--- src/rtl/regfile_dump_engine_if.sv ---
// Bus bundle for the register-file dump engine: one register-file read port
// plus the outgoing valid/ready byte stream.
interface regfile_dump_engine_if #(
    parameter int ADDR_W = 5,
    parameter int DATA_W = 32
);
    logic [ADDR_W-1:0] rd_addr;
    logic [DATA_W-1:0] rd_data;
    logic [7:0]        out_byte;
    logic              out_valid;
    logic              out_ready;

    // Engine side: drives the read address and the stream.
    modport master (
        output rd_addr,
        input  rd_data,
        output out_byte,
        output out_valid,
        input  out_ready
    );

    // Register file and stream sink side.
    modport slave (
        input  rd_addr,
        output rd_data,
        input  out_byte,
        input  out_valid,
        output out_ready
    );
endinterface

--- src/rtl/regfile_dump_engine.sv ---
// Register-file dump engine: on start, walks first_addr..last_addr (inclusive,
// wrapping) over one read port and emits each register as a 5-byte packet
// (header {3'b101, addr}, then data MSB first) on a valid/ready byte stream.
// Read-only towards the register file.
module regfile_dump_engine #(
    parameter int NUM_REGS = 32,
    parameter int ADDR_W   = 5,
    parameter int DATA_W   = 32
) (
    input  logic                  clk,
    input  logic                  reset,
    input  logic                  start,
    input  logic [ADDR_W-1:0]     first_addr,
    input  logic [ADDR_W-1:0]     last_addr,
    regfile_dump_engine_if.master bus,
    output logic                  busy,
    output logic                  done
);

    typedef enum logic [1:0] {
        IDLE,
        READ,
        SEND,
        DONE
    } stateT;

    localparam int                 NUM_BYTES = DATA_W / 8;
    localparam int                 IDX_W     = $clog2(NUM_BYTES + 1);
    localparam logic [IDX_W-1:0]   LAST_IDX  = IDX_W'(NUM_BYTES);
    localparam logic [ADDR_W:0]    REM_ONE   = (ADDR_W+1)'(1);
    localparam logic [ADDR_W-1:0]  TOP_ADDR  = ADDR_W'(NUM_REGS - 1);
    localparam logic [2:0]         HDR_TAG   = 3'b101;

    stateT               stateQ;
    stateT               stateD;
    logic [ADDR_W-1:0]   curQ;          // register currently being dumped
    logic [ADDR_W:0]     remainingQ;    // registers left, including curQ
    logic [IDX_W-1:0]    byteIdxQ;      // 0 = header, 1..NUM_BYTES = data
    logic [DATA_W-1:0]   shadowQ;       // snapshot of the register taken in READ
    logic [ADDR_W-1:0]   rdAddrQ;       // last address presented, held outside READ
    logic [ADDR_W-1:0]   rangeSpan;
    logic                xfer;
    logic                lastByte;

    // Range length minus one; ADDR_W-bit subtraction gives the mod-NUM_REGS wrap.
    assign rangeSpan = last_addr - first_addr;
    assign xfer      = bus.out_valid && bus.out_ready;
    assign lastByte  = (byteIdxQ == LAST_IDX);

    // State register.
    always_ff @(posedge clk) begin
        // NOTE: sequential state always uses non-blocking assignment so every
        // register samples pre-edge values regardless of statement order.
        if (reset) begin
            stateQ <= IDLE;
        end else begin
            stateQ <= stateD;
        end
    end

    // Next-state decode plus control outputs; out_valid comes from state only.
    always_comb begin
        // NOTE: every output gets a default before the case so no path leaves
        // one unassigned, which would otherwise infer a latch.
        stateD        = stateQ;
        busy          = 1'b0;
        done          = 1'b0;
        bus.out_valid = 1'b0;
        bus.rd_addr   = rdAddrQ;
        case (stateQ)
            IDLE: begin
                if (start) begin
                    stateD = READ;
                end
            end
            READ: begin
                busy        = 1'b1;
                bus.rd_addr = curQ;
                stateD      = SEND;
            end
            SEND: begin
                busy          = 1'b1;
                bus.out_valid = 1'b1;
                if (bus.out_ready && lastByte) begin
                    stateD = (remainingQ == REM_ONE) ? DONE : READ;
                end
            end
            DONE: begin
                done   = 1'b1;
                stateD = IDLE;
            end
            default: begin
                stateD = IDLE;
            end
        endcase
    end

    // Stream byte select: header first, then shadow bytes MSB first.
    always_comb begin
        bus.out_byte = 8'h00;
        if (stateQ == SEND) begin
            if (byteIdxQ == '0) begin
                // Header carries the low five address bits under the 3'b101 tag.
                bus.out_byte = {HDR_TAG, 5'(curQ)};
            end else begin
                for (int i = 0; i < NUM_BYTES; i++) begin
                    if (byteIdxQ == IDX_W'(i + 1)) begin
                        bus.out_byte = shadowQ[DATA_W-1-8*i -: 8];
                    end
                end
            end
        end
    end

    // Datapath: range counters, byte index, shadow capture, held read address.
    always_ff @(posedge clk) begin
        if (reset) begin
            curQ       <= '0;
            remainingQ <= '0;
            byteIdxQ   <= '0;
            shadowQ    <= '0;
            rdAddrQ    <= '0;
        end else begin
            case (stateQ)
                IDLE: begin
                    if (start) begin
                        curQ       <= first_addr;
                        remainingQ <= (ADDR_W+1)'(rangeSpan) + REM_ONE;
                    end
                end
                READ: begin
                    // The file writes on this same edge, so rd_data here is
                    // still the pre-write value.
                    shadowQ  <= bus.rd_data;
                    byteIdxQ <= '0;
                    rdAddrQ  <= curQ;
                end
                SEND: begin
                    if (xfer) begin
                        if (lastByte) begin
                            if (remainingQ != REM_ONE) begin
                                curQ       <= (curQ == TOP_ADDR) ? '0 : curQ + ADDR_W'(1);
                                remainingQ <= remainingQ - REM_ONE;
                            end
                        end else begin
                            byteIdxQ <= byteIdxQ + IDX_W'(1);
                        end
                    end
                end
                default: begin
                end
            endcase
        end
    end

endmodule
--- src/flat_wrapper.sv ---
// flat-port wrapper written by rule: the top's interface ports become plain ports
module regfile_dump_engine_flat 
#(
    parameter int NUM_REGS = 32,
    parameter int ADDR_W   = 5,
    parameter int DATA_W   = 32
)
  (clk, reset, start, first_addr, last_addr, busy, done, bus_rd_addr, bus_rd_data, bus_out_byte, bus_out_valid, bus_out_ready);
  regfile_dump_engine_if #(.ADDR_W(ADDR_W), .DATA_W(DATA_W)) bus_i ();
  input  logic clk;
  input  logic reset;
  input  logic start;
  input  logic [ADDR_W-1:0] first_addr;
  input  logic [ADDR_W-1:0] last_addr;
  output logic busy;
  output logic done;
  output wire logic [$bits(bus_i.rd_addr)-1:0] bus_rd_addr;
  input wire logic [$bits(bus_i.rd_data)-1:0] bus_rd_data;
  output wire logic [$bits(bus_i.out_byte)-1:0] bus_out_byte;
  output wire logic [$bits(bus_i.out_valid)-1:0] bus_out_valid;
  input wire logic [$bits(bus_i.out_ready)-1:0] bus_out_ready;
  assign bus_rd_addr = bus_i.rd_addr;
  assign bus_i.rd_data = bus_rd_data;
  assign bus_out_byte = bus_i.out_byte;
  assign bus_out_valid = bus_i.out_valid;
  assign bus_i.out_ready = bus_out_ready;
  regfile_dump_engine #(.NUM_REGS(NUM_REGS), .ADDR_W(ADDR_W), .DATA_W(DATA_W)) u_core (.clk(clk), .reset(reset), .start(start), .first_addr(first_addr), .last_addr(last_addr), .bus(bus_i), .busy(busy), .done(done));
endmodule
--- config.mk ---
export PLATFORM = asap7
export DESIGN_NAME = regfile_dump_engine_flat
export DESIGN_NICKNAME = d
export VERILOG_FILES = /design/src/rtl/regfile_dump_engine_if.sv /design/src/rtl/regfile_dump_engine.sv /design/src/flat_wrapper.sv
export SDC_FILE = /design/constraint.sdc
export NUM_CORES = 1
export LEC_CHECK = 0
export BUFFER_PORTS_ARGS = -buffer_cell BUFx2_ASAP7_75t_R
export CORE_ASPECT_RATIO = 0.5
export CORE_MARGIN = 1
export CORE_UTILIZATION = 55
export CORNER = TC
export DETAILED_ROUTE_END_ITERATION = 12
export PLACE_DENSITY = 0.81
export SLEW_MARGIN = 10
export SYNTH_ARGS = -nofsm -noshare
export SYNTH_HDL_FRONTEND = slang
export SYNTH_SLANG_ARGS = --single-unit
--- constraint.sdc ---
# times in ps, capacitances in fF
create_clock -name clk -period 890 [get_ports clk]
set_input_delay 133.5 -clock clk [delete_from_list [all_inputs] [get_ports clk]]
set_output_delay 133.5 -clock clk [all_outputs]
set_load 10 [all_outputs]
==> flow_summary_export.csv, run 1 <==
group,metric,value,unit
synth,synth-seq-cells,53,
power_and_ir_drop,clkPwrFrac,21.8,%
power_and_ir_drop,power-per-cell-area,4270,nW/um^2
clock_network,clk_latency,59,ps
clock_network,clock_sinks,53,
global_routing,grt_pass1_vias,3086,
route,ant_nets,0,
power_and_ir_drop,combinationalPowerShare,34.5,%
route,wl_per_cell,2.00,um
global_routing,grt-ovfl-total,0,
synth,ys_warn_count,1,
final_layout,design_area,49.1,sq um
sta,tightest_slew,246,ps
final_layout,num-fill-cells,440,
synth,synth_area,44.5,sq um
power_and_ir_drop,switchingPower,0.0680,mW
final_layout,seqCellArea,15.5,sq um
clock_network,cts_buffer_depth,2,
route,wl,862,um
hold_path,hold_class,"reg2reg",
final_layout,finalNetCount,431,
sta,rsz0062_at_grt,"false",
power_and_ir_drop,power.internal,0.142,mW
worst_setup_path,critical_path_class,"reg2out",
power_and_ir_drop,vdd_drop_max,1.75,mV
sta,clock_skew,4.29,ps
sta,slew_violations,0,
route,drt_iter0_markers,74,
global_routing,grt_util_all_layers,8.78,%
floorplanning,ios,62,
synth,synth.avg_cell_area,0.131,sq um
clock_network,cts_tree,"done",
worst_setup_path,cp.required,757,ps
global_routing,grt_pass1_wl,1400,um
sta,setup_viol,0,
power_and_ir_drop,p_sw_share,32.4,%
sta,post-route-period-util,63.5,%
floorplanning,die_w,14.7,um
sta,period_minus_slack,565,ps
floorplanning,die_area,123,sq um
final_layout,mostFrequentLayoutCell,"BUFx2",
power_and_ir_drop,seq_power_share,43.8,%
route,drc,0,
synth,synth-seq-area-share,34.7,%
placement,globalplace.congestion,0.541,
sta,slew_headroom,23.2,%
route,first_pass_iters,3,
worst_setup_path,start_kind,"register",
floorplanning,die_h,8.36,um
route,vias,3158,
floorplanning,coreArea,78.8,sq um
synth,syn_nets,388,
worst_setup_path,path_max_fanout,22,
clock_network,cts_made_buffers,5,
clock_network,cts.hold.buffers_added,0,
synth,syn-instance-count,341,
worst_setup_path,cp-end-kind,"primary output",
final_layout,antenna_cells,0,
final_layout,final_cell_mix,"61 x BUFx2, 53 x DFFHQNx1, 45 x NAND2x1, 36 x OA211x2, 28 x INVx1",
route,via_per_inst,7.34,
outcome,status,"finished, final reports clean",
placement,hpwl,640,um
sta,tns,0,ps
clock_network,clk_pin_slew_worst_paths,30,ps
final_layout,multi_input_area,25.3,sq um
sta,hold_viol_final,0,
clock_network,ctsResizeCount,0,
global_routing,grt_max_degree,61,
final_layout,synthToLayoutAreaGrowth,10.2,%
synth,ys_types,37,
floorplanning,initial_core_util,56.5,%
run,cap_viol_max_count,0,
placement,place_area,48.0,sq um
power_and_ir_drop,power_leakage,41.7,nW
clock_network,postCtsSetupBuffers,0,
placement,port_buffers,61,
worst_setup_path,worst_ep_arrival_time,432,ps
floorplanning,rows,23,
sta,fmax,1770,MHz
final_layout,drive_gt1_share,44.0,%
clock_network,root_buffer,"BUFx4",
clock_network,htree_levels,2,
## path summary, 6_finish.rpt
check / start / end / slack, ps / cells past startpoint
worst max register to register: u_core.stateQ[1]$_SDFFE_PP0P_ / u_core.remainingQ[5]$_SDFFE_PP0P_ / 437 / 8
worst min register to register: u_core.rdAddrQ[4]$_SDFF_PP0_ / u_core.rdAddrQ[4]$_SDFF_PP0_ / 67 / 2
worst min-delay path: u_core.rdAddrQ[4]$_SDFF_PP0_ / u_core.rdAddrQ[4]$_SDFF_PP0_ / 67 / 2
worst max-delay path: u_core.stateQ[1]$_SDFFE_PP0P_ / bus_out_byte[2] / 325 / 5
## power groups by stage
stage | sequential (mW) | clock (mW) | combinational [mW]
2_1_floorplan | 0.0923 | 0 | 0.0666
3_3_place_gp | 0.0947 | 0 | 0.0711
3_5_place_dp | 0.0947 | 0 | 0.0722
4_1_cts | 0.0917 | 0.0458 | 0.0724
5_1_grt | 0.0923 | 0.0478 | 0.0753
6_report | 0.0918 | 0.0457 | 0.0723
## worst max-delay path, stage by stage (launching register included)
cell and delay [ps]:
DFFHQNx1 84, INVx2 35, NAND2x1 105, INVx3 68
AND2x2 42, BUFx2 35
## cell type report
| cell class | count | share of cell area, % |
|---|---|---|
| Clock buffer | 7 | 2.17 |
| Inverter | 30 | 2.76 |
| Multi-Input combinational cell | 232 | 51.6 |
| Sequential cell | 53 | 31.5 |
| Tap cell | 46 | 2.73 |
| Timing Repair Buffer | 62 | 9.24 |
## state kept, by name (all words and copies together) (netlist names)
signal,count
u_core.remainingQ,6
u_core.byteIdxQ,3
u_core.rdAddrQ,5
u_core.stateQ,2
u_core.shadowQ,32
u_core.curQ,5
## stage by stage
step	cells	total power, mW	setup WS (ps)	utilization, %	hold slack [ps]
global route	430	0.215	309	62.3	69.6
global placement	423	0.166	402	60.9	67.9
finish	430	0.210	325	62.3	67.4
CTS	430	0.210	326	62.3	67.5
detailed placement	423	0.167	395	60.9	68.0
floorplan	341	0.159	481	-	69.6
## metal layers
metal,vias up,global-route usage [%],wire [um]
M7,-,0,0
M6,0,0,0
M5,0,3.20,43
M4,47,2.57,76
M3,160,17.3,413
M2,1675,19.8,329
M1,1276,-,-
## cells in the mapped netlist, drive strengths merged
| cell | count | area [sq um] |
|---|---|---|
| OR2 | 5 | 0.437 |
| AND4 | 3 | 0.306 |
| AOI22 | 1 | 0.146 |
| NOR2 | 9 | 0.787 |
| FA | 1 | 0.204 |
| OAI22 | 6 | 0.875 |
| OR4 | 2 | 0.204 |
| BUF | 26 | 2.41 |
| AND3 | 12 | 1.17 |
| OA222 | 6 | 1.05 |
| MAJ | 2 | 0.262 |
| AOI21 | 11 | 1.28 |
| DFFHQN | 53 | 15.5 |
| OAI21 | 6 | 0.700 |
| AND2 | 20 | 1.75 |
| AO221 | 2 | 0.292 |
| NAND2 | 46 | 4.08 |
| AO22 | 2 | 0.262 |
| XNOR2 | 7 | 1.15 |
| OA31 | 1 | 0.219 |
| OA22 | 7 | 1.02 |
| OA21 | 8 | 0.816 |
| XOR2 | 4 | 0.642 |
| INV | 30 | 1.36 |
| AO21 | 20 | 1.75 |
| AO31 | 2 | 0.467 |
| OR3 | 9 | 0.787 |
| AO32 | 4 | 0.467 |
| OA211 | 36 | 4.20 |
## cells by family after synthesis
| logic type | after synthesis | share of synthesized area [%] |
|---|---|---|
| XOR/XNOR | 11 | 4.03 |
| flip-flops | 53 | 34.7 |
| adder cells (fa/ha/maj) | 3 | 1.05 |
| buffers and inverters | 56 | 8.45 |
| AND/OR/NAND/NOR | 106 | 21.4 |
| AO/OA/AOI/OAI | 112 | 30.4 |
No activity file was read; power rests on OpenSTA's default activity.
==> run 2: changes to the inputs <==
==> constraint.sdc (replaced) <==
# times in ps, capacitances in fF
create_clock -name clk -period 520 [get_ports clk]
set_input_delay 78 -clock clk [delete_from_list [all_inputs] [get_ports clk]]
set_output_delay 78 -clock clk [all_outputs]
set_load 10 [all_outputs]
==> flow_summary_export.csv, run 2 (synthesis gave the netlist of run 1 again) <==
group,metric,value,unit
outcome,status,"finished, final reports clean",
clock_network,cts_made_buffers,5,
global_routing,grt_max_degree,40,
final_layout,regMostFlops,"u_core.shadowQ",
power_and_ir_drop,switchingPower,0.116,mW
floorplanning,die_w,14.7,um
hold_path,hold_class,"in2reg",
route,via_per_inst,7.33,
final_layout,antenna_cells,0,
power_and_ir_drop,clkPwrFrac,20.6,%
clock_network,postCtsSetupBuffers,0,
route,drc,0,
final_layout,drive_gt1_share,44.6,%
final_layout,reg_top3,"u_core.shadowQ (32), u_core.remainingQ (6)",
worst_setup_path,cp.required,442,ps
sta,fmax,2190,MHz
sta,hold_viol_final,0,
placement,hpwl,652,um
worst_setup_path,critical_path_class,"reg2out",
clock_network,clock_sinks,53,
final_layout,design_area,49.3,sq um
sta,clock_skew,3.79,ps
route,drt_iter0_markers,87,
power_and_ir_drop,p_sw_share,32.8,%
floorplanning,die_h,8.36,um
floorplanning,rows,23,
sta,setup_viol,0,
global_routing,grt_util_all_layers,8.58,%
route,wl,849,um
sta,post-route-period-util,87.8,%
global_routing,grt_pass1_wl,1370,um
sta,tns,0,ps
placement,place_area,48.3,sq um
placement,dp.cells,426,
sta,period_minus_slack,456,ps
worst_setup_path,worst_ep_arrival_time,378,ps
placement,globalplace.congestion,0.544,
route,first_pass_iters,3,
power_and_ir_drop,power_leakage,41.9,nW
power_and_ir_drop,vdd_drop_max,2.98,mV
route,ant_nets,0,
route,wl_per_cell,1.96,um
clock_network,cts_buffer_depth,2,
floorplanning,initial_core_util,56.5,%
global_routing,grt_pass1_vias,3089,
final_layout,finalNetCount,434,
sta,slew_headroom,68.5,%
clock_network,ctsResizeCount,0,
clock_network,htree_levels,2,
sta,rsz0062_at_grt,"false",
power_and_ir_drop,seq_power_share,44.6,%
final_layout,largest_register_ffs,32,
placement,pre_cts_ws,136,ps
final_layout,layoutNonFillerInstCount,434,
power_and_ir_drop,power-per-cell-area,7180,nW/um^2
clock_network,root_buffer,"BUFx4",
final_layout,synthToLayoutAreaGrowth,10.6,%
sta,tightest_slew,101,ps
clock_network,clk_pin_slew_worst_paths,29,ps
run,cap_viol_max_count,0,
sta,layout_setup_ws,63.6,ps
global_routing,grt-ovfl-total,0,
floorplanning,coreArea,78.8,sq um
clock_network,cts_tree,"done",
floorplanning,die_area,123,sq um
placement,port_buffers,61,
route,vias,3181,
worst_setup_path,cp-end-kind,"primary output",
clock_network,cts.hold.buffers_added,0,
power_and_ir_drop,power.internal,0.237,mW
final_layout,mostFrequentLayoutCell,"BUFx2",
worst_setup_path,start_kind,"register",
floorplanning,ios,62,
sta,slew_violations,0,
worst_setup_path,path_max_fanout,11,
power_and_ir_drop,combinationalPowerShare,34.9,%
clock_network,clk_latency,59,ps
final_layout,final_cell_mix,"62 x BUFx2, 53 x DFFHQNx1, 45 x NAND2x1, 36 x OA211x2, 28 x INVx1",
==> run 2: final cells by class <==
cell class	instances	area, sq um
multi-input combinational	232	25.3
inverter	30	1.36
tap	46	1.34
fill	391	29.5
timing repair buffer	65	4.80
clock buffer	8	0.991
sequential	53	15.5
==> run 2: metrics by stage <==
stage | total power, mW | utilization, % | hold slack (ps)
after global placement | 0.284 | 61.3 | 68.5
after global routing | 0.364 | 62.5 | 44.1
final | 0.354 | 62.5 | 47.5
after floorplan | 0.272 | - | 69.6
after CTS | 0.354 | 62.5 | 47.0
after detailed placement | 0.286 | 61.3 | 69.3
==> run 2: critical path, cell delays in order (launching register included) <==
cell	delay, ps
DFFHQNx1	89
INVx1	58
NAND2x1	26
OA22x2	31
OA211x2	36
OAI22x1	15
AND2x2	25
BUFx2	37
==> run 2: routing by layer <==
| layer | track usage, % | wire length, um |
|---|---|---|
| M5 | 3.41 | 46 |
| M6 | 0 | 0 |
| M2 | 19.3 | 328 |
| M4 | 2.48 | 76 |
| M3 | 16.8 | 397 |
| M7 | 0 | 0 |
==> run 2: final timing paths <==
kind / start / to / slack [ps] / depth (start not counted)
setup / recovery: u_core.byteIdxQ[0]$_SDFFE_PP0P_ / bus_out_byte[7] / 64 / 7
hold / removal: bus_rd_data[13] / u_core.shadowQ[13]$_SDFFE_PP0P_ / 48 / 2
setup reg to reg: u_core.stateQ[1]$_SDFFE_PP0P_ / u_core.remainingQ[3]$_SDFFE_PP0P_ / 154 / 7
hold reg to reg: u_core.rdAddrQ[4]$_SDFF_PP0_ / u_core.rdAddrQ[4]$_SDFF_PP0_ / 69 / 2
==> run 2: power groups by stage <==
stage / logic, mW / registers (mW) / clock network (mW)
global route: 0.128 / 0.158 / 0.0771
finish: 0.123 / 0.158 / 0.0727
CTS: 0.123 / 0.158 / 0.0734
detailed placement: 0.123 / 0.163 / 0
global placement: 0.122 / 0.162 / 0
floorplan: 0.114 / 0.158 / 0
==> run 3: changes to the inputs <==
--- a/config.mk
+++ b/config.mk
@@ -5,13 +5,16 @@
 export SDC_FILE = /design/constraint.sdc
 export NUM_CORES = 1
 export LEC_CHECK = 0
+export ABC_AREA = 1
 export BUFFER_PORTS_ARGS = -buffer_cell BUFx2_ASAP7_75t_R
+export CELL_PAD_IN_SITES_DETAIL_PLACEMENT = 0
+export CELL_PAD_IN_SITES_GLOBAL_PLACEMENT = 1
 export CORE_ASPECT_RATIO = 0.5
 export CORE_MARGIN = 1
-export CORE_UTILIZATION = 55
+export CORE_UTILIZATION = 44
 export CORNER = TC
 export DETAILED_ROUTE_END_ITERATION = 12
-export PLACE_DENSITY = 0.81
+export PLACE_DENSITY = 0.82
 export SLEW_MARGIN = 10
 export SYNTH_ARGS = -nofsm -noshare
 export SYNTH_HDL_FRONTEND = slang
==> flow_summary_export.csv, run 3 <==
group,metric,value,unit
outcome,status,"finished, final reports clean",
route,ant_nets,0,
power_and_ir_drop,seq_power_share,46.1,%
sta,tightest_slew,263,ps
floorplanning,coreArea,100,sq um
global_routing,grt_pass1_wl,1440,um
power_and_ir_drop,vdd_drop_max,1.64,mV
placement,dp.cells,463,
route,first_pass_iters,3,
clock_network,cts_tree,"done",
placement,globalplace.congestion,0.546,
worst_setup_path,path_max_fanout,21,
worst_setup_path,worst_ep_arrival_time,370,ps
route,wl,877,um
final_layout,final_core_util,50.6,%
clock_network,ctsResizeCount,0,
synth,synth_area,45.5,sq um
final_layout,reg_top3,"u_core.shadowQ (32), u_core.remainingQ (6)",
final_layout,final_cell_mix,"61 x BUFx2, 53 x DFFHQNx1, 51 x NAND2x1, 33 x NOR2x1, 32 x INVx1",
global_routing,grt_util_all_layers,7.22,%
synth,yosys-top-cells-area,"DFFHQNx1 34%, NAND2x1 9.8%, OA21x2 6.7%",
worst_setup_path,critical_path_class,"reg2out",
clock_network,cts.hold.buffers_added,0,
power_and_ir_drop,p_sw_share,33.1,%
sta,fmax,2230,MHz
route,wl_per_cell,1.86,um
power_and_ir_drop,power_leakage,43.1,nW
final_layout,mostFrequentLayoutCell,"BUFx2",
synth,synth-async-reset-ratio,0,%
floorplanning,initial_core_util,45.3,%
sta,hold_viol_final,0,
clock_network,cts_buffer_depth,2,
clock_network,clock_sinks,53,
power_and_ir_drop,power.internal,0.220,mW
sta,slew_violations,0,
floorplanning,rows,26,
worst_setup_path,cp.required,442,ps
clock_network,postCtsSetupBuffers,0,
synth,ys_types,34,
synth,synth-seq-cells,53,
final_layout,drive_gt1_share,38.9,%
final_layout,largest_register_ffs,32,
power_and_ir_drop,power.total,0.329,mW
final_layout,finalNetCount,465,
placement,pre_cts_ws,140,ps
route,via_per_inst,6.91,
worst_setup_path,start_kind,"register",
synth,syn_nets,415,
route,drt_iter0_markers,73,
power_and_ir_drop,combinationalPowerShare,32.4,%
final_layout,layoutNonFillerInstCount,471,
synth,syn-instance-count,368,
route,drc,0,
final_layout,num-fill-cells,549,
clock_network,clk_latency,59,ps
floorplanning,ios,62,
global_routing,grt-ovfl-total,0,
sta,layout_setup_ws,72.0,ps
final_layout,synthToLayoutAreaGrowth,11.7,%
synth,synth_commonest_cells,"53 x DFFHQNx1, 51 x NAND2x1, 33 x NOR2x1",
sta,post-route-period-util,86.1,%
clock_network,clk_pin_slew_worst_paths,29,ps
final_layout,regMostFlops,"u_core.shadowQ",
route,vias,3254,
power_and_ir_drop,switchingPower,0.109,mW
power_and_ir_drop,power-per-cell-area,6480,nW/um^2
global_routing,grt_max_degree,44,
final_layout,design_area,50.8,sq um
floorplanning,die_area,150,sq um
power_and_ir_drop,clkPwrFrac,21.5,%
sta,hold_slack,38.0,ps
placement,port_buffers,61,
synth,synth_most_common_cell,"DFFHQNx1",
sta,tns,0,ps
sta,clock_skew,3.50,ps
synth,ys_warn_count,1,
hold_path,hold_class,"in2reg",
final_layout,seqCellArea,15.5,sq um
final_layout,multi_input_area,26.5,sq um
sta,setup_viol,0,
synth,synth-seq-area-share,34.0,%
global_routing,grt_pass1_vias,3215,
final_layout,antenna_cells,0,
floorplanning,die_w,16.4,um
sta,slew_headroom,17.9,%
run,cap_viol_max_count,0,
synth,yosysTopAreaCell,"DFFHQNx1",
sta,rsz0062_at_grt,"false",
placement,hpwl,662,um
sta,period_minus_slack,448,ps
clock_network,root_buffer,"BUFx4",
synth,yosysTopAreaCellShare,34.0,%
synth,yosys_most_used_dff,"DFFHQNx1",
floorplanning,die_h,9.19,um
synth,synth.avg_cell_area,0.124,sq um
clock_network,cts_made_buffers,5,
clock_network,htree_levels,2,
worst_setup_path,cp-end-kind,"primary output",
placement,place_area,49.8,sq um
run 3: cell types whose count changed after synthesis, sizes merged, moves of 6 or more:
cell   previous run  this run
AND2             20        13
AO21             20        26
AOI21            11        18
BUF              26        19
INV              30        38
NAND2            46        52
NOR2              9        35
OA21              8        30
OA211            36        26
OA222             6         0
XNOR2             7         1
run 3: power groups by stage:
stage                     registers (mW)  logic (mW)  clock network, mW
after floorplan                    0.154      0.0952                  0
after global placement             0.157       0.106                  0
after detailed placement           0.157       0.107                  0
after CTS                          0.152       0.107             0.0714
after global routing               0.152       0.112             0.0750
final                              0.152       0.107             0.0708
run 3: worst paths after layout:
path | from | endpoint | slack, ps | depth (start not counted)
max reg2reg | u_core.stateQ[1]$_SDFFE_PP0P_ | u_core.shadowQ[28]$_SDFFE_PP0P_ | 139 | 6
min reg2reg | u_core.curQ[4]$_SDFFE_PP0P_ | u_core.curQ[4]$_SDFFE_PP0P_ | 67 | 2
min | bus_rd_data[21] | u_core.shadowQ[21]$_SDFFE_PP0P_ | 38 | 2
max | u_core.stateQ[0]$_SDFFE_PP0P_ | busy | 72 | 5
run 3: kinds of logic after synthesis:
group | Yosys count | synth area share, %
adder cells (fa/ha/maj) | 1 | 0.449
XOR/XNOR | 9 | 3.17
AND/OR/NAND/NOR | 122 | 24.3
flip-flops | 53 | 34.0
buffers and inverters | 57 | 7.69
AO/OA/AOI/OAI | 126 | 30.4
run 3: layout make-up:
cell class	count	share of cell area, %
clock buffer	8	1.87
sequential	53	30.4
inverter	38	3.56
timing repair buffer	62	8.93
tap	52	2.99
multi-input combinational	258	52.2
run 3: worst max-delay path, stage by stage, from the launching register on:
cell      delay, ps
DFFHQNx1         90
INVx4            20
NOR2x2           46
INVx1            74
NAND2x1          31
BUFx2            43
run 3: layer usage:
layer,GRT usage (%),wire (um),vias to the layer above
M1,-,-,1339
M2,17.0,375,1733
M3,13.4,403,143
M4,2.12,59,39
M5,2.66,39,0
M6,0,0,0
M7,0,0,-
